This design was run with a modified .lib file in place of the original IHP SG13G2 PDK's. Gate delays, capacitances and power were changed (see the excerpt below), so these are not the results of the original IHP SG13G2. The PDK's .lef, .gds and wire RC files are unchanged.

### config.mk
export PLATFORM = ihp-sg13g2
export DESIGN_NAME = rr_priority_encoder
export DESIGN_NICKNAME = d
export VERILOG_FILES = /design/src/rtl/rr_priority_encoder_pkg.sv /design/src/rtl/rr_priority_encoder_prio_pick.sv /design/src/rtl/rr_priority_encoder.sv
export SDC_FILE = /design/constraint.sdc
export NUM_CORES = 1
export LEC_CHECK = 0
export BUFFER_PORTS_ARGS = -buffer_cell sg13g2_buf_4
export CAP_MARGIN = 20
export CORE_AREA = 18 18 81 84
export DETAILED_ROUTE_END_ITERATION = 7
export DIE_AREA = 0 0 99 102
export GPL_TIMING_DRIVEN = 0
export LIB_FILES = /design/modified/sg13g2_stdcell_typ_1p20V_25C.lib
export PLACE_DENSITY = 0.74
export SLEW_MARGIN = 20
export SYNTH_ARGS = -nofsm -noshare
export SYNTH_HDL_FRONTEND = slang
export SYNTH_SLANG_ARGS = --single-unit
### constraint.sdc
create_clock -name clk -period 2.1 [get_ports clk]
set_input_delay 0.21 -clock clk [delete_from_list [all_inputs] [get_ports clk]]
set_output_delay 0.21 -clock clk [all_outputs]
set_load 0.02 [all_outputs]
### src/rtl/rr_priority_encoder_pkg.sv
// Shared constants and width helper for the round-robin priority encoder.
package rr_priority_encoder_pkg;

    localparam int MODE_FIXED = 0;
    localparam int MODE_RR    = 1;

    // Index width with a floor of one bit so N=1-style corner widths never collapse to zero.
    function automatic int idx_width(input int n);
        return (n > 1) ? $clog2(n) : 1;
    endfunction

endpackage

### src/rtl/rr_priority_encoder_prio_pick.sv
// Combinational lowest-set-bit picker: binary index, one-hot and any-set flag.
module prio_pick
    import rr_priority_encoder_pkg::*;
#(
    parameter int  N = 8,
    localparam int W = idx_width(N)
) (
    input  logic [N-1:0] req,
    output logic [W-1:0] idx,
    output logic [N-1:0] onehot,
    output logic         any
);

    // Two's-complement trick isolates the lowest set bit; zero input gives zero.
    assign onehot = req & (~req + N'(1));
    assign any    = |req;

    always_comb begin
        idx = '0;
        for (int i = N - 1; i >= 0; i--) begin
            if (req[i]) idx = W'(i);
        end
    end

endmodule

### src/rtl/rr_priority_encoder.sv
// N-to-log2(N) encoder, fixed or round-robin priority, with a one-entry registered output.
module rr_priority_encoder
    import rr_priority_encoder_pkg::*;
#(
    parameter int  N    = 8,
    parameter int  MODE = MODE_RR,
    localparam int W    = idx_width(N)
) (
    input  logic         clk,
    input  logic         rst,
    input  logic         en,
    input  logic         in_valid,
    output logic         in_ready,
    input  logic [N-1:0] req,
    output logic         out_valid,
    input  logic         out_ready,
    output logic [W-1:0] out_idx,
    output logic [N-1:0] out_onehot,
    output logic         out_zero
);

    logic [W-1:0] ptr;
    logic [N-1:0] mask;
    logic [N-1:0] req_masked;
    logic [W-1:0] m_idx, u_idx, sel_idx;
    logic [N-1:0] m_oh, u_oh, sel_oh;
    logic         m_any, u_any;
    logic         accept;

    assign in_ready = en & (~out_valid | out_ready);
    assign accept   = in_valid & in_ready;

    // Bits at or above the pointer; ptr stays 0 in fixed mode so the mask is all ones.
    always_comb begin
        mask = '0;
        for (int i = 0; i < N; i++) begin
            mask[i] = (i >= int'(ptr));
        end
    end

    assign req_masked = req & mask;

    prio_pick #(.N(N)) u_pick_masked (
        .req    (req_masked),
        .idx    (m_idx),
        .onehot (m_oh),
        .any    (m_any)
    );

    prio_pick #(.N(N)) u_pick_full (
        .req    (req),
        .idx    (u_idx),
        .onehot (u_oh),
        .any    (u_any)
    );

    // No set bit at/above ptr means wrap to the lowest set bit overall.
    assign sel_idx = m_any ? m_idx : u_idx;
    assign sel_oh  = m_any ? m_oh  : u_oh;

    always_ff @(posedge clk or posedge rst) begin
        if (rst) begin
            ptr <= '0;
        end else if ((MODE == MODE_RR) && accept && u_any) begin
            ptr <= (sel_idx == W'(N - 1)) ? '0 : sel_idx + W'(1);
        end
    end

    always_ff @(posedge clk or posedge rst) begin
        if (rst) begin
            out_valid  <= 1'b0;
            out_idx    <= '0;
            out_onehot <= '0;
            out_zero   <= 1'b0;
        end else if (accept) begin
            out_valid  <= 1'b1;
            out_idx    <= sel_idx;
            out_onehot <= sel_oh;
            out_zero   <= ~u_any;
        end else if (out_ready) begin
            out_valid  <= 1'b0;
        end
    end

endmodule
### ihp-sg13g2_excerpts/config.mk
# Excerpt of ihp-sg13g2/config.mk
# The design's config.mk overrides what is set with ?=.
export DONT_USE_CELLS += \
sg13g2_lgcp_1 \
sg13g2_sighold \
sg13g2_slgcp_1 \
sg13g2_dfrbp_2
export IO_PLACER_V ?= Metal2
export IO_PLACER_H ?= Metal3
export CORE_MARGIN ?= 17.5
export PLACE_DENSITY ?= 0.65
export MIN_ROUTING_LAYER    ?= Metal2
export MAX_ROUTING_LAYER    ?= Metal5
### ihp-sg13g2_excerpts/tech.lef
# Excerpt of ihp-sg13g2/lef/sg13g2_tech.lef
LAYER Metal1
  TYPE ROUTING ;
  DIRECTION HORIZONTAL ;
  PITCH 0.42 ;
  WIDTH 0.16 ;
END Metal1
LAYER Metal2
  TYPE ROUTING ;
  DIRECTION VERTICAL ;
  PITCH 0.48 ;
  WIDTH 0.20 ;
END Metal2
LAYER Metal3
  TYPE ROUTING ;
  DIRECTION HORIZONTAL ;
  PITCH 0.42 ;
  WIDTH 0.20 ;
END Metal3
LAYER Metal4
  TYPE ROUTING ;
  DIRECTION VERTICAL ;
  PITCH 0.48 ;
  WIDTH 0.20 ;
END Metal4
LAYER Metal5
  TYPE ROUTING ;
  DIRECTION HORIZONTAL ;
  PITCH 0.42 ;
  WIDTH 0.20 ;
END Metal5
# Excerpt of ihp-sg13g2/lef/sg13g2_stdcell.lef
SITE CoreSite
  CLASS CORE ;
  SIZE 0.48 BY 3.78 ;
END CoreSite
### ihp-sg13g2_excerpts/setRC.tcl
# Excerpt of ihp-sg13g2/setRC.tcl
# Resistance in kohm and capacitance in pF, per um of wire. Final timing uses extracted values instead.
set_layer_rc -layer Metal2 -resistance 2.53519E-03 -capacitance 1.69121E-04
set_layer_rc -layer Metal3 -resistance 1.54329E-03 -capacitance 1.82832E-04
set_layer_rc -layer Metal4 -resistance 6.31424E-04 -capacitance 1.66454E-04
set_layer_rc -layer Metal5 -resistance 6.84051E-04 -capacitance 8.57431E-05
set_wire_rc -signal -resistance 2.07259E-03 -capacitance 1.73072E-04
set_wire_rc -clock -resistance 2.48603E-03 -capacitance 1.44812E-04
### ihp-sg13g2_excerpts/modified/cells.lib
/* modified .lib (not the original values) */
/* An excerpt, not the whole library; the values are the modified ones that the flow read. Cells:
   for some kinds of gate, the type with the most total area after synthesis of run 1. It also
   covers part of the worst setup path after synthesis of run 1. Delay tables are given for some
   arcs of that path, cut to the rows and columns near its slews and loads. Of an arc's conditions,
   only those that set its delay on the path are kept. Further tables are examples, with their first
   few index points only. Everything else is left out. */
/* /design/modified/sg13g2_stdcell_typ_1p20V_25C.lib (modified) */
library (sg13g2_stdcell_typ_1p20V_25C) {
  delay_model : table_lookup;
  capacitive_load_unit (1,pf);
  leakage_power_unit : "1pW";
  time_unit : "1ns";
  voltage_unit : "1V";
  nom_voltage : 1.2;
  power_lut_template (POWER_7x7ds1) {
    variable_1 : input_transition_time;
    variable_2 : total_output_net_capacitance;
  }
  lu_table_template (TIMING_DELAY_7x7ds1) {
    variable_1 : input_net_transition;
    variable_2 : total_output_net_capacitance;
  }
  power_lut_template (passive_POWER_7x1ds1) {
    variable_1 : input_transition_time;
  }
  cell (sg13g2_a21o_1) {
    area : 12.7008;
    pin (X) {
      direction : "output";
      function : "((A1*A2)+B1)";
      timing () {
        related_pin : "B1";
        timing_sense : positive_unate;
        timing_type : combinational;
        when : "(A1 * !A2)";
        cell_rise (TIMING_DELAY_7x7ds1) {
          index_1 ("0.0966, 0.174");
          index_2 ("0.001, 0.0234, 0.039");
          values ( \
            "0.0973824, 0.173373, 0.221988", \
            "0.121184, 0.199788, 0.248424" \
          );
        }
      }
    }
    pin (A1) {
      direction : "input";
      capacitance : 0.00383179;
    }
    pin (A2) {
      direction : "input";
      capacitance : 0.00395835;
    }
    pin (B1) {
      direction : "input";
      capacitance : 0.0037106;
    }
  }
  cell (sg13g2_a21oi_1) {
    area : 9.072;
    cell_leakage_power : 119.056;
    pin (Y) {
      direction : "output";
      function : "!((A1*A2)+B1)";
      internal_power () {
        related_pin : "B1";
        rise_power (POWER_7x7ds1) {
          index_1 ("0.0186, 0.0966, 0.174");
          index_2 ("0.001, 0.0234");
          values ( \
            "0.0040127, 0.00481332", \
            "0.00390634, 0.00436802", \
            "0.00418189, 0.00423105" \
          );
        }
      }
    }
    pin (A1) {
      direction : "input";
      capacitance : 0.00424963;
    }
    pin (A2) {
      direction : "input";
      capacitance : 0.00429978;
    }
    pin (B1) {
      direction : "input";
      capacitance : 0.00405839;
    }
  }
  cell (sg13g2_and2_1) {
    area : 9.072;
    cell_leakage_power : 154.123;
    pin (X) {
      direction : "output";
      function : "(A*B)";
      timing () {
        related_pin : "A";
        timing_sense : positive_unate;
        timing_type : combinational;
        cell_rise (TIMING_DELAY_7x7ds1) {
          index_1 ("0.0186, 0.0966");
          index_2 ("0.001, 0.0234");
          values ( \
            "0.0735902, 0.149941", \
            "0.109321, 0.186752" \
          );
        }
      }
    }
    pin (A) {
      direction : "input";
      capacitance : 0.00246628;
    }
    pin (B) {
      direction : "input";
      capacitance : 0.00246004;
    }
  }
  cell (sg13g2_buf_16) {
    area : 45.36;
    cell_leakage_power : 1288.41;
    pin (X) {
      direction : "output";
      function : "A";
      timing () {
        related_pin : "A";
        timing_sense : positive_unate;
        timing_type : combinational;
        cell_rise (TIMING_DELAY_7x7ds1) {
          index_1 ("0.0186, 0.0966, 0.174");
          index_2 ("0.001, 0.3744, 0.624");
          values ( \
            "0.0520517, 0.120846, 0.161823", \
            "0.0870573, 0.156962, 0.197852", \
            "0.109764, 0.181543, 0.222252" \
          );
        }
      }
    }
    pin (A) {
      direction : "input";
      capacitance : 0.0221649;
    }
  }
  cell (sg13g2_dfrbpq_1) {
    area : 48.9888;
    cell_leakage_power : 673.881;
    pin (Q) {
      direction : "output";
      function : "IQ";
      timing () {
        related_pin : "CLK";
        timing_sense : non_unate;
        timing_type : rising_edge;
        cell_rise (TIMING_DELAY_7x7ds1) {
          index_1 ("0.0186, 0.0966, 0.174");
          index_2 ("0.001, 0.0234");
          values ( \
            "0.206332, 0.292454", \
            "0.255926, 0.342807", \
            "0.289809, 0.37653" \
          );
        }
      }
    }
    pin (CLK) {
      direction : "input";
      capacitance : 0.00401604;
      internal_power () {
        rise_power (passive_POWER_7x1ds1) {
          index_1 ("0.0186, 0.0966, 0.174");
          values ( \
            "0.019111, 0.0184427, 0.0184883" \
          );
        }
      }
    }
    pin (D) {
      direction : "input";
      capacitance : 0.00205845;
    }
    pin (RESET_B) {
      direction : "input";
      capacitance : 0.00737566;
    }
    ff (IQ,IQN) {
      clear : "RESET_B'";
      clocked_on : "CLK";
      next_state : "D";
    }
  }
  cell (sg13g2_inv_1) {
    area : 5.4432;
    cell_leakage_power : 44.1022;
    pin (Y) {
      direction : "output";
      function : "!(A)";
      timing () {
        related_pin : "A";
        timing_sense : negative_unate;
        timing_type : combinational;
        cell_rise (TIMING_DELAY_7x7ds1) {
          index_1 ("0.0186, 0.0966, 0.174");
          index_2 ("0.001, 0.0234, 0.039");
          values ( \
            "0.0217986, 0.0899907, 0.135825", \
            "0.0422234, 0.135022, 0.182683", \
            "0.0524269, 0.170692, 0.223911" \
          );
        }
      }
    }
    pin (A) {
      direction : "input";
      capacitance : 0.00344094;
    }
  }
  cell (sg13g2_nand2_1) {
    area : 7.2576;
    cell_leakage_power : 106.432;
    pin (Y) {
      direction : "output";
      function : "!(A*B)";
    }
    pin (A) {
      direction : "input";
      capacitance : 0.00308795;
    }
    pin (B) {
      direction : "input";
      capacitance : 0.00318659;
    }
  }
  cell (sg13g2_nand3_1) {
    area : 9.072;
    pin (Y) {
      direction : "output";
      function : "!(A*B*C)";
      timing () {
        related_pin : "B";
        timing_sense : negative_unate;
        timing_type : combinational;
        cell_fall (TIMING_DELAY_7x7ds1) {
          index_1 ("0.0186, 0.0966");
          index_2 ("0.001, 0.0234");
          values ( \
            "0.0591794, 0.209394", \
            "0.088024, 0.247602" \
          );
        }
      }
    }
    pin (A) {
      direction : "input";
      capacitance : 0.00308135;
    }
    pin (B) {
      direction : "input";
      capacitance : 0.00322015;
    }
    pin (C) {
      direction : "input";
      capacitance : 0.00318771;
    }
  }
  cell (sg13g2_nor2_1) {
    area : 7.2576;
    cell_leakage_power : 87.8989;
    pin (Y) {
      direction : "output";
      function : "!(A+B)";
    }
    pin (A) {
      direction : "input";
      capacitance : 0.00450021;
    }
    pin (B) {
      direction : "input";
      capacitance : 0.00432021;
    }
  }
  cell (sg13g2_nor4_2) {
    area : 21.7728;
    pin (Y) {
      direction : "output";
      function : "!(A+B+C+D)";
      timing () {
        related_pin : "C";
        timing_sense : negative_unate;
        timing_type : combinational;
        cell_rise (TIMING_DELAY_7x7ds1) {
          index_1 ("0.0966, 0.174, 0.3294");
          index_2 ("0.001, 0.0468");
          values ( \
            "0.117468, 0.400482", \
            "0.133702, 0.425255", \
            "0.156985, 0.475454" \
          );
        }
      }
    }
    pin (A) {
      direction : "input";
      capacitance : 0.00852314;
    }
    pin (B) {
      direction : "input";
      capacitance : 0.0084614;
    }
    pin (C) {
      direction : "input";
      capacitance : 0.00839465;
    }
    pin (D) {
      direction : "input";
      capacitance : 0.00819028;
    }
  }
  cell (sg13g2_o21ai_1) {
    area : 9.072;
    cell_leakage_power : 153.234;
    pin (Y) {
      direction : "output";
      function : "!((A1+A2)*B1)";
      timing () {
        related_pin : "A1";
        timing_sense : negative_unate;
        timing_type : combinational;
        cell_rise (TIMING_DELAY_7x7ds1) {
          index_1 ("0.0186, 0.0966, 0.174");
          index_2 ("0.001, 0.0234");
          values ( \
            "0.0808782, 0.270589", \
            "0.115371, 0.309799", \
            "0.1378, 0.343356" \
          );
        }
      }
      internal_power () {
        related_pin : "B1";
        rise_power (POWER_7x7ds1) {
          index_1 ("0.0186, 0.0966");
          index_2 ("0.001, 0.0234");
          values ( \
            "0.00208863, 0.002722", \
            "0.00189948, 0.00243091" \
          );
        }
      }
    }
    pin (A1) {
      direction : "input";
      capacitance : 0.00475389;
    }
    pin (A2) {
      direction : "input";
      capacitance : 0.00471025;
    }
    pin (B1) {
      direction : "input";
      capacitance : 0.00452558;
    }
  }
  cell (sg13g2_or2_1) {
    area : 9.072;
    cell_leakage_power : 70.0859;
    pin (X) {
      direction : "output";
      function : "(A+B)";
      timing () {
        related_pin : "A";
        timing_sense : positive_unate;
        timing_type : combinational;
        cell_rise (TIMING_DELAY_7x7ds1) {
          index_1 ("0.0186, 0.0966");
          index_2 ("0.001, 0.0234, 0.039");
          values ( \
            "0.0417114, 0.0905323, 0.122673", \
            "0.0692125, 0.118421, 0.1506" \
          );
        }
      }
    }
    pin (A) {
      direction : "input";
      capacitance : 0.00239469;
    }
    pin (B) {
      direction : "input";
      capacitance : 0.00222821;
    }
  }
  cell (sg13g2_xnor2_1) {
    area : 14.5152;
    cell_leakage_power : 153.866;
    pin (Y) {
      direction : "output";
      function : "!(A^B)";
      timing () {
        related_pin : "A";
        timing_sense : non_unate;
        timing_type : combinational;
        cell_rise (TIMING_DELAY_7x7ds1) {
          index_1 ("0.0186, 0.0966");
          index_2 ("0.001, 0.0234");
          values ( \
            "0.0397092, 0.136083", \
            "0.0598146, 0.159566" \
          );
        }
      }
    }
    pin (A) {
      direction : "input";
      capacitance : 0.00680237;
    }
    pin (B) {
      direction : "input";
      capacitance : 0.00615686;
    }
  }
}
Results with the modified .lib:
The excerpt's cells in the synthesized netlist of run 1:

Instances and area
* dfrbpq_1: count 16, total area 783.8 µm²
* o21ai_1: count 23, total area 208.7 µm²
* a21oi_1: count 15, total area 136.1 µm²
* nand2_1: count 17, total area 123.4 µm²
* nor2_1: count 12, total area 87.1 µm²
* a21o_1: count 4, total area 50.8 µm²
* inv_1: count 9, total area 49.0 µm²
* buf_16: count 1, total area 45.4 µm²
* or2_1: count 5, total area 45.4 µm²
* nor4_2: count 2, total area 43.5 µm²
* nand3_1: count 4, total area 36.3 µm²
* and2_1: count 2, total area 18.1 µm²
* xnor2_1: count 1, total area 14.5 µm²
* other types (13): count 27, total area 277.5 µm²
* all cells: count 138, total area 1919.6 µm²

Cell delays on the worst setup path before layout of run 1:

OpenSTA, ideal clock, no wires.

* path type: register to register
* launch clock arrival: 0.0000 ns

Arcs
* dfrbpq_1: arc CLK -> Q, edge in and out rise -> rise, slew at the input 0.0000 ns, fanout 1, load 0.0225 pF, arc delay 0.2771 ns
* buf_16: arc A -> X, edge in and out rise -> rise, slew at the input 0.1318 ns, fanout 10, load 0.0432 pF, arc delay 0.1054 ns
* nand3_1: arc B -> Y, edge in and out rise -> fall, slew at the input 0.0278 ns, fanout 3, load 0.0155 pF, arc delay 0.1604 ns
* a21oi_2: arc A2 -> Y, edge in and out fall -> rise, slew at the input 0.1836 ns, fanout 1, load 0.0064 pF, arc delay 0.1275 ns
* nand2_2: arc B -> Y, edge in and out rise -> fall, slew at the input 0.0768 ns, fanout 7, load 0.0358 pF, arc delay 0.1493 ns
* nor4_2: arc C -> Y, edge in and out fall -> rise, slew at the input 0.1357 ns, fanout 2, load 0.0093 pF, arc delay 0.1779 ns
* a22oi_1: arc A2 -> Y, edge in and out rise -> fall, slew at the input 0.1526 ns, fanout 4, load 0.0241 pF, arc delay 0.2322 ns
* nor4_2: arc C -> Y, edge in and out fall -> rise, slew at the input 0.1902 ns, fanout 1, load 0.0038 pF, arc delay 0.1541 ns
* a21o_1: arc B1 -> X, edge in and out rise -> rise, slew at the input 0.1218 ns, fanout 1, load 0.0020 pF, arc delay 0.1087 ns

* arrival time: 1.4926 ns
* data required time: 1.9426 ns
* slack: 0.4500 ns

Results with the modified .lib:
==> results of run 1 <==
[routing by layer]
layer,global-route usage (%),vias to the layer above,part of all wire [%]
Metal1,-,576,-
Metal2,14.57,493,52
Metal3,8.881,27,45
Metal4,0,0,2.9
Metal5,0,-,0
[flip-flops by register name, summed over array words and instances, names as in the netlist]
name	flops
out_onehot	8
out_idx	3
ptr	3
out_valid	1
out_zero	1
[through the flow]
stage          setup slack (ns)  hold WS [ns]  instance area, µm²
2_1_floorplan            0.4500        0.3579                1920
3_3_place_gp             0.2266        0.3710                2283
3_5_place_dp            0.04589        0.3755                2341
4_1_cts                 0.02060        0.2517                2386
5_1_grt                 0.06034        0.2526                2431
6_report                 0.1596        0.2621                2431
[final cells by class]
type / count / share of cell area, %
Inverter: 11 / 2.612
Timing Repair Buffer: 37 / 19.18
Clock buffer: 5 / 1.866
Sequential cell: 16 / 32.24
Buffer: 5 / 3.358
Multi-Input combinational cell: 106 / 40.75
[path summary, 6_finish.rpt]
path | slack, ns | depth (start not counted) | start | end
max in group asynchronous | 1.15 | 4 | rst | out_idx[0]
max reg2reg | 0.16 | 11 | ptr[1] | out_onehot[7]
min in group asynchronous | 0.28 | 2 | rst | out_valid
max | 0.16 | 11 | ptr[1] | out_onehot[7]
min reg2reg | 0.39 | 2 | out_idx[2] | out_idx[2]
min | 0.26 | 3 | req[4] | out_onehot[4]
[power groups by stage]
stage          Clock [mW]  Sequential, mW  Combinational [mW]
6_report            0.164            1.02               0.776
5_1_grt             0.181            1.03               0.830
4_1_cts             0.167            1.02               0.719
3_5_place_dp            0            1.03               0.718
3_3_place_gp            0            1.03               0.694
2_1_floorplan           0            1.05               0.420
[layout by cell type, fill, tap and decap left out, drive strengths merged]
cell type	instances
o21ai	23
or2	5
a22oi	2
and3	1
nand2b	3
and2	2
dfrbpq	16
a221oi	2
nor2b	3
nor2	12
buf	47
nand3b	1
nor3	5
nor4	3
xnor2	1
inv	11
a21o	4
a21oi	17
nand2	18
nand3	4
[cells by family (layout without fill, tap and decap cells)]
| kind of cell | count (synthesis) | count (layout) | share of synthesized area, % |
|---|---|---|---|
| compound gates | 48 | 48 | 24.76 |
| xor+xnor | 1 | 1 | 0.7562 |
| buf+inv | 16 | 58 | 7.562 |
| flops | 16 | 16 | 40.83 |
| simple gates | 57 | 57 | 26.09 |
[critical path, cell delays in order (launching register included)]
cell	delay [ns]
dfrbpq_1	0.31
buf_16	0.10
buf_1	0.17
nand3_1	0.14
buf_2	0.11
a21oi_2	0.08
nand2_2	0.17
nor4_2	0.21
a22oi_1	0.14
buf_4	0.11
nor4_2	0.12
a21o_1	0.11
[what timing repair did]
action                     4_1_cts  5_1_grt
setup endpoints to repair        0        6
setup buffers                    0        4
resized for setup                0        0
==> results.sh, run 1 <==
export IMPL_setup_violations=0
export IMPL_first_pass_iters=4
export IMPL_critPathLaunchType="flop"
export IMPL_max_freq_mhz=515.4
export IMPL_n_antenna_cell=0
export IMPL_cap_violations=0
export IMPL_drc=0
export IMPL_syn_inst=138
export IMPL_tightest_slew_ns=0.4064
export IMPL_metal2_length_um=2036
export IMPL_row_count=17
export IMPL_seqPwrFrac_pct=51.9
export IMPL_ys_warnings_count=1
export IMPL_taps=0
export IMPL_register_area_um2=783.8
export IMPL_synth_top_area_cell="dfrbpq_1"
export IMPL_fp_coreArea_um2=4010
export IMPL_status="completed"
export IMPL_drive_above_1_share_pct=23.33
export IMPL_routed_wl_um=3937
export IMPL_grt_pass1_vias=1097
export IMPL_grt_pass1_wl_um=6494
export IMPL_worstPathRequired_ns=2.13
export IMPL_fin_skew_ns=0.003790
export IMPL_p_leak_nw=89.72
export IMPL_via_per_inst=6.089
export IMPL_drv_fanout=0
export IMPL_post_route_period_util_pct=92.40
export IMPL_syn_area_um2=1920
export IMPL_utilization_pct=60.63
export IMPL_ir_drop_mv=7.020
export IMPL_syn_nets=151
export IMPL_yosys_top_cells_area="dfrbpq_1 41%, o21ai_1 11%, a21oi_1 7.1%"
export IMPL_clk_latency_ns=0.18
export IMPL_ys_ff_latch=16
export IMPL_p_int_mw=1.471
export IMPL_swShare_pct=24.80
export IMPL_metal3_length_um=1787
export IMPL_avgSynthCellArea_um2=13.91
export IMPL_final_max_slew_viol_count=0
export IMPL_crit_type="flop to flop"
export IMPL_ys_types=26
export IMPL_htreeDepth=2
export IMPL_io_pins=27
export IMPL_ant_nets=0
export IMPL_grt_max_degree=9
export IMPL_vias=1096
export IMPL_cts_root_buffer="buf_2"
export IMPL_slew_headroom_pct=83.79
export IMPL_clock_sinks=16
export IMPL_final_hold_viol_count=0
export IMPL_netlist_area_leader_share_pct=40.83
export IMPL_cp_end_kind="flop"
export IMPL_rsz0062_at_grt="no"
export IMPL_layoutNonFillerInstCount=180
export IMPL_die_h_um=102
export IMPL_metal4_length_um=113
export IMPL_multi_input_comb_area_um2=990.7
export IMPL_clkPwrFrac_pct=8.4
export IMPL_hold_path_class="input port to flop"
export IMPL_place_inst=171
export IMPL_final_nets=195
export IMPL_gp_congestion=0.4776
export IMPL_dieArea_um2=10100
export IMPL_io_buffers=25
export IMPL_power_total_mw=1.956
export IMPL_cts_made_buffers=5
export IMPL_yosys_top_cells_count="23 x o21ai_1, 17 x nand2_1, 16 x dfrbpq_1"
export IMPL_clk_path_buf_depth=2
export IMPL_grt_usage_pct=5.726
export IMPL_drtIter0Drc=86
export IMPL_yosysSeqAreaShare_pct=40.83
export IMPL_dpl_hpwl_um=3195
export IMPL_cp_data_arrival_time_ns=1.97
export IMPL_cellPowerDensity_nw_per_um2=804.5
export IMPL_die_w_um=99
export IMPL_ctsHoldBuffers=0
export IMPL_p_switching_mw=0.4851
export IMPL_antenna_found_initial=0
export IMPL_synth_most_common_cell="o21ai_1"
export IMPL_wl_per_cell_um=21.87
export IMPL_power_frac_comb_pct=39.7
export IMPL_area_growth_synth_to_final_pct=26.65
export IMPL_start_util_pct=47.87
export IMPL_synth_flop_cell="dfrbpq_1"
export IMPL_fin_setup_tns_ns=0
export IMPL_grt_overflow_total=0
export IMPL_path_max_fanout=8
export IMPL_n_fill_cell=233
export IMPL_path_clk_slew_ns=0.05
export IMPL_fin_crit_ns=1.940
export IMPL_cts_tree="built"
No activity file was read; power rests on OpenSTA's default activity.
==> inputs of run 2 (changes only) <==
--- a/config.mk
+++ b/config.mk
@@ -5,6 +5,7 @@
 export SDC_FILE = /design/constraint.sdc
 export NUM_CORES = 1
 export LEC_CHECK = 0
+export ABC_AREA = 1
 export BUFFER_PORTS_ARGS = -buffer_cell sg13g2_buf_4
 export CAP_MARGIN = 20
 export CORE_AREA = 18 18 81 84
Results with the modified .lib:
==> results.sh, run 2 <==
export IMPL_clock_sinks=16
export IMPL_utilization_pct=59.41
export IMPL_die_w_um=99
export IMPL_worst_r2r_setup_slack_ns=0.58
export IMPL_r2r_start="ptr[2]"
export IMPL_largest_reg_flops=8
export IMPL_placed_area_um2=2337
export IMPL_clk_latency_ns=0.17
export IMPL_syn_nets=166
export IMPL_first_pass_iters=4
export IMPL_cellPowerDensity_nw_per_um2=724.0
export IMPL_path_clk_slew_ns=0.05
export IMPL_yosys_top_cells_count="33 x nand2_1, 24 x inv_1, 16 x dfrbpq_1"
export IMPL_die_h_um=102
export IMPL_synth_flop_cell="dfrbpq_1"
export IMPL_cp_cell_sequence="nand3_1, nand2_2, nand2_2, nor2_2, nand3_1, nand3_1, nand2_2, nand2b_1, nand2_1"
export IMPL_rr_endpoint="out_onehot[7]"
export IMPL_crit_type="flop to flop"
export IMPL_dieArea_um2=10100
export IMPL_fin_ws_ns=0.5781
export IMPL_max_stage_delay_ns=0.38
export IMPL_cts_made_buffers=5
export IMPL_fin_setup_tns_ns=0
export IMPL_path_max_fanout=6
export IMPL_drc=0
export IMPL_hold_path_class="input port to flop"
export IMPL_top_register="out_onehot"
export IMPL_final_hold_viol_count=0
export IMPL_setup_violations=0
export IMPL_cap_violations=0
export IMPL_drive_above_1_share_pct=26.60
export IMPL_taps=0
export IMPL_vias=1016
export IMPL_htreeDepth=2
export IMPL_cts_tree="built"
export IMPL_min_from="req[2]"
export IMPL_design_area_um2=2382
export IMPL_area_growth_synth_to_final_pct=23.40
export IMPL_cp_slowest_cell="dfrbpq_1"
export IMPL_final_max_slew_viol_count=0
export IMPL_via_per_inst=5.404
export IMPL_ant_nets=0
export IMPL_grt_max_degree=9
export IMPL_crit_family="simple AND/OR/NAND/NOR gates"
export IMPL_fp_coreArea_um2=4010
export IMPL_netlist_area_leader_share_pct=40.60
export IMPL_path_buf_inv=0
export IMPL_final_cell_mix="33 x nand2_1, 26 x buf_4, 24 x inv_1"
export IMPL_ys_types=23
export IMPL_hold_depth=3
export IMPL_drtIter0Drc=50
export IMPL_fin_crit_ns=1.522
export IMPL_ctsResizeCount=0
export IMPL_n_fill_cell=248
export IMPL_tightest_slew_ns=0.2830
export IMPL_ys_ff_latch=16
export IMPL_rsz0062_at_grt="no"
export IMPL_cp_end_kind="flop"
export IMPL_wl_per_cell_um=19.15
export IMPL_yosysSeqAreaShare_pct=40.60
export IMPL_slew_headroom_pct=88.71
export IMPL_clk_path_buf_depth=2
export IMPL_register_area_um2=783.8
export IMPL_drv_fanout=0
export IMPL_syn_inst=153
export IMPL_p_leak_nw=89.90
export IMPL_layout_commonest_cell="nand2_1"
export IMPL_io_pins=27
export IMPL_reg_largest_list="out_onehot (8), out_idx (3), ptr (3)"
export IMPL_final_nets=203
export IMPL_routed_wl_um=3601
export IMPL_dpl_hpwl_um=3118
export IMPL_avgSynthCellArea_um2=12.62
export IMPL_r2r_cells=9
export IMPL_grt_overflow_total=0
export IMPL_synth_top_area_cell="dfrbpq_1"
export IMPL_yosys_top_cells_area="dfrbpq_1 41%, nand2_1 12%, inv_1 6.8%"
export IMPL_grt_pass1_vias=1067
export IMPL_grt_pass1_wl_um=6098
export IMPL_status="completed"
export IMPL_antenna_found_initial=0
export IMPL_worstPathRequired_ns=2.12
export IMPL_ctsHoldBuffers=0
export IMPL_n_antenna_cell=0
export IMPL_ys_warnings_count=1
export IMPL_critPathLaunchType="flop"
export IMPL_syn_area_um2=1931
export IMPL_io_buffers=26
export IMPL_holdPathEnd="out_onehot[2]"
export IMPL_cp_data_arrival_time_ns=1.55
export IMPL_post_route_period_util_pct=72.47
export IMPL_start_util_pct=48.14
export IMPL_gp_congestion=0.4709
export IMPL_synth_most_common_cell="nand2_1"
export IMPL_grt_usage_pct=5.444
export IMPL_row_count=17
export IMPL_ir_drop_mv=6.155
export IMPL_fin_skew_ns=0.001329
export IMPL_max_freq_mhz=657.1
export IMPL_dp_slack_ns=0.6312
export IMPL_cts_root_buffer="buf_2"
export IMPL_power_total_mw=1.725
export IMPL_multi_input_comb_area_um2=990.7
export IMPL_cts_setup_buffers=0
[run 2: cell type report]
class                   instances  area share, %
multi-input cells             110          41.58
flip-flops and latches         16          32.90
repair buffers                 30          17.06
inverters                      26          6.245
clock buffers                   5          1.904
plain buffers                   1         0.3046
[run 2: report_power, final]
group | switching (mW) | total (mW) | internal [mW]
clock network | 0.0764 | 0.163 | 0.0862
registers | 0.0591 | 0.996 | 0.937
logic | 0.255 | 0.566 | 0.311
total | 0.390 | 1.72 | 1.33
[run 2: cells by family after synthesis]
logic type | share of synthesized area [%]
xor+xnor | 0.7519
buf+inv | 8.083
mux | 1.880
simple gates | 39.19
flops | 40.60
compound gates | 9.489
[run 2: how the worst max path moves through the flow]
stage,start,endpoint,slack (ns),cells after the start
2_1_floorplan,ptr[2],out_onehot[7],0.82,9
3_3_place_gp,ptr[2],out_onehot[7],0.63,9
3_5_place_dp,ptr[2],out_onehot[7],0.63,9
4_1_cts,ptr[2],out_onehot[7],0.59,9
5_1_grt,ptr[2],ptr[2],0.41,10
6_report,ptr[2],out_onehot[7],0.58,9
[run 2: stage by stage]
| step | hold WS (ns) | std cells |
|---|---|---|
| floorplan | 0.3514 | 153 |
| CTS | 0.2524 | 188 |
| detailed placement | 0.3836 | 183 |
| global route | 0.2676 | 188 |
| global placement | 0.3830 | 179 |
| finish | 0.2591 | 188 |
[run 2: worst reg2reg max path, delay by kind of cell (launching register included)]
| family | cells | stage delay, ns |
|---|---|---|
| simple gates | 9 | 0.99 |
| flops | 1 | 0.38 |
[run 2: routing by layer]
metal	up-vias	GRT usage [%]	wire length (µm)
Metal1	568	-	-
Metal3	8	9.030	1659
Metal2	440	13.12	1884
Metal5	-	0	0
Metal4	0	0	58
==> inputs of run 3 (changes only) <==
--- a/config.mk
+++ b/config.mk
@@ -5,7 +5,7 @@
 export SDC_FILE = /design/constraint.sdc
 export NUM_CORES = 1
 export LEC_CHECK = 0
-export ABC_AREA = 1
+export ABC_AREA = 0
 export BUFFER_PORTS_ARGS = -buffer_cell sg13g2_buf_4
 export CAP_MARGIN = 20
 export CORE_AREA = 18 18 81 84
==> constraint.sdc (replaced) <==
create_clock -name clk -period 1.6 [get_ports clk]
set_input_delay 0.16 -clock clk [delete_from_list [all_inputs] [get_ports clk]]
set_output_delay 0.16 -clock clk [all_outputs]
set_load 0.02 [all_outputs]
Results with the modified .lib:
==> results.sh, run 3 (same netlist as run 1, synthesis figures left out) <==
export IMPL_seqPwrFrac_pct=48.1
export IMPL_p_leak_nw=84.41
export IMPL_grt_pass1_vias=1225
export IMPL_fin_setup_tns_ns=-0.003204
export IMPL_die_h_um=102
export IMPL_cts_tree="built"
export IMPL_max_freq_mhz=623.8
export IMPL_hold_path_class="input port to flop"
export IMPL_vias=1204
export IMPL_layoutNonFillerInstCount=203
export IMPL_start_util_pct=47.87
export IMPL_top_register="out_onehot"
export IMPL_cp_end_kind="flop"
export IMPL_clock_sinks=16
export IMPL_fin_skew_ns=0.008218
export IMPL_final_hold_viol_count=0
export IMPL_row_count=17
export IMPL_antenna_found_initial=0
export IMPL_post_route_period_util_pct=100.2
export IMPL_cts_made_buffers=5
export IMPL_status="finished with violations"
export IMPL_slew_headroom_pct=89.01
export IMPL_dp_slack_ns=-0.4225
export IMPL_worstPathRequired_ns=1.64
export IMPL_path_max_fanout=7
export IMPL_reg_largest_list="out_onehot (8), out_idx (3), ptr (3)"
export IMPL_setup_violations=1
export IMPL_n_antenna_cell=0
export IMPL_hold_depth=3
export IMPL_area_growth_synth_to_final_pct=36.11
export IMPL_rsz0062_at_grt="yes"
export IMPL_dpl_hpwl_um=3282
export IMPL_clk_latency_ns=0.19
export IMPL_grt_pass1_wl_um=7495
export IMPL_cellPowerDensity_nw_per_um2=1060
export IMPL_final_max_slew_viol_count=0
export IMPL_grt_max_degree=9
export IMPL_routed_wl_um=4614
export IMPL_drc=0
export IMPL_ant_nets=0
export IMPL_first_pass_iters=4
export IMPL_r2r_cells=9
export IMPL_placed_area_um2=2346
export IMPL_cp_data_arrival_time_ns=1.64
export IMPL_fp_coreArea_um2=4010
export IMPL_ir_drop_mv=8.920
export IMPL_path_clk_slew_ns=0.07
export IMPL_clk_path_buf_depth=2
export IMPL_io_pins=27
export IMPL_design_area_um2=2613
export IMPL_largest_reg_flops=8
export IMPL_fin_ws_ns=-0.003204
export IMPL_wl_per_cell_um=22.73
export IMPL_violations="setup timing"
export IMPL_p_int_mw=2.067
export IMPL_swShare_pct=25.40
export IMPL_grt_overflow_total=0
export IMPL_p_switching_mw=0.7038
export IMPL_gp_congestion=0.5019
export IMPL_power_frac_comb_pct=42.2
export IMPL_whs_ns=0.2126
export IMPL_power_total_mw=2.771
export IMPL_final_cell_mix="30 x buf_1, 29 x buf_4, 23 x o21ai_1"
export IMPL_layout_commonest_cell="buf_1"
export IMPL_cts_root_buffer="buf_2"
export IMPL_crit_type="flop to flop"
export IMPL_final_nets=215
export IMPL_drtIter0Drc=158
export IMPL_io_buffers=25
export IMPL_via_per_inst=5.931
export IMPL_dieArea_um2=10100
export IMPL_tightest_slew_ns=0.2756
export IMPL_fin_crit_ns=1.603
export IMPL_ctsHoldBuffers=0
export IMPL_drv_fanout=0
export IMPL_drive_above_1_share_pct=26.11
export IMPL_clkPwrFrac_pct=9.8
export IMPL_taps=0
export IMPL_utilization_pct=65.16
export IMPL_place_inst=171
export IMPL_die_w_um=99
export IMPL_htreeDepth=2
export IMPL_critPathLaunchType="flop"
export IMPL_cap_violations=0
export IMPL_grt_usage_pct=6.800
[run 3: power by group through the flow]
stage               Sequential [mW]  Clock (mW)  Combinational (mW)
floorplan                      1.40           0               0.552
global placement               1.36           0               0.913
detailed placement             1.36           0               0.945
CTS                            1.34       0.272                1.07
global route                   1.34       0.296                1.25
finish                         1.33       0.270                1.17
[run 3: what timing repair did]
action	CTS	global route
hold endpoints to repair	0	0
gates resized for setup	6	4
pin swaps	8	5
setup buffers	17	8
setup endpoints to repair	8	8
cloned	0	0
[run 3: critical path, stage by stage (launching register included)]
cell and delay (ns):
dfrbpq_2 0.32, nand3_1 0.19, a21oi_2 0.11, nand2_2 0.08, buf_1 0.11, nor3_2 0.13
a221oi_1 0.11, buf_2 0.13, nor4_2 0.15, a21o_1 0.11
[run 3: area by class of cell]
class	instances	area [µm²]
buffer	4	36.29
clock buffer	8	67.13
fill	217	1397
inverter	11	63.50
multi-input combinational	106	1007
sequential	16	789.3
timing repair buffer	58	649.6
[run 3: final timing paths]
check	from	end	slack [ns]
setup reg to reg	ptr[2]	out_onehot[7]	-0.003
setup / recovery	ptr[2]	out_onehot[7]	-0.003
max in group asynchronous	rst	out_onehot[1]	0.72
hold / removal	out_ready	out_valid	0.21
min in group asynchronous	rst	out_valid	0.22
hold reg to reg	out_idx[0]	out_idx[0]	0.40
[run 3: routing by layer]
layer	global-route usage (%)	routed length, µm	share of wire (%)
Metal5	0	0	0
Metal4	0.09403	252	5.5
Metal3	9.773	1960	42
Metal2	18.19	2402	52
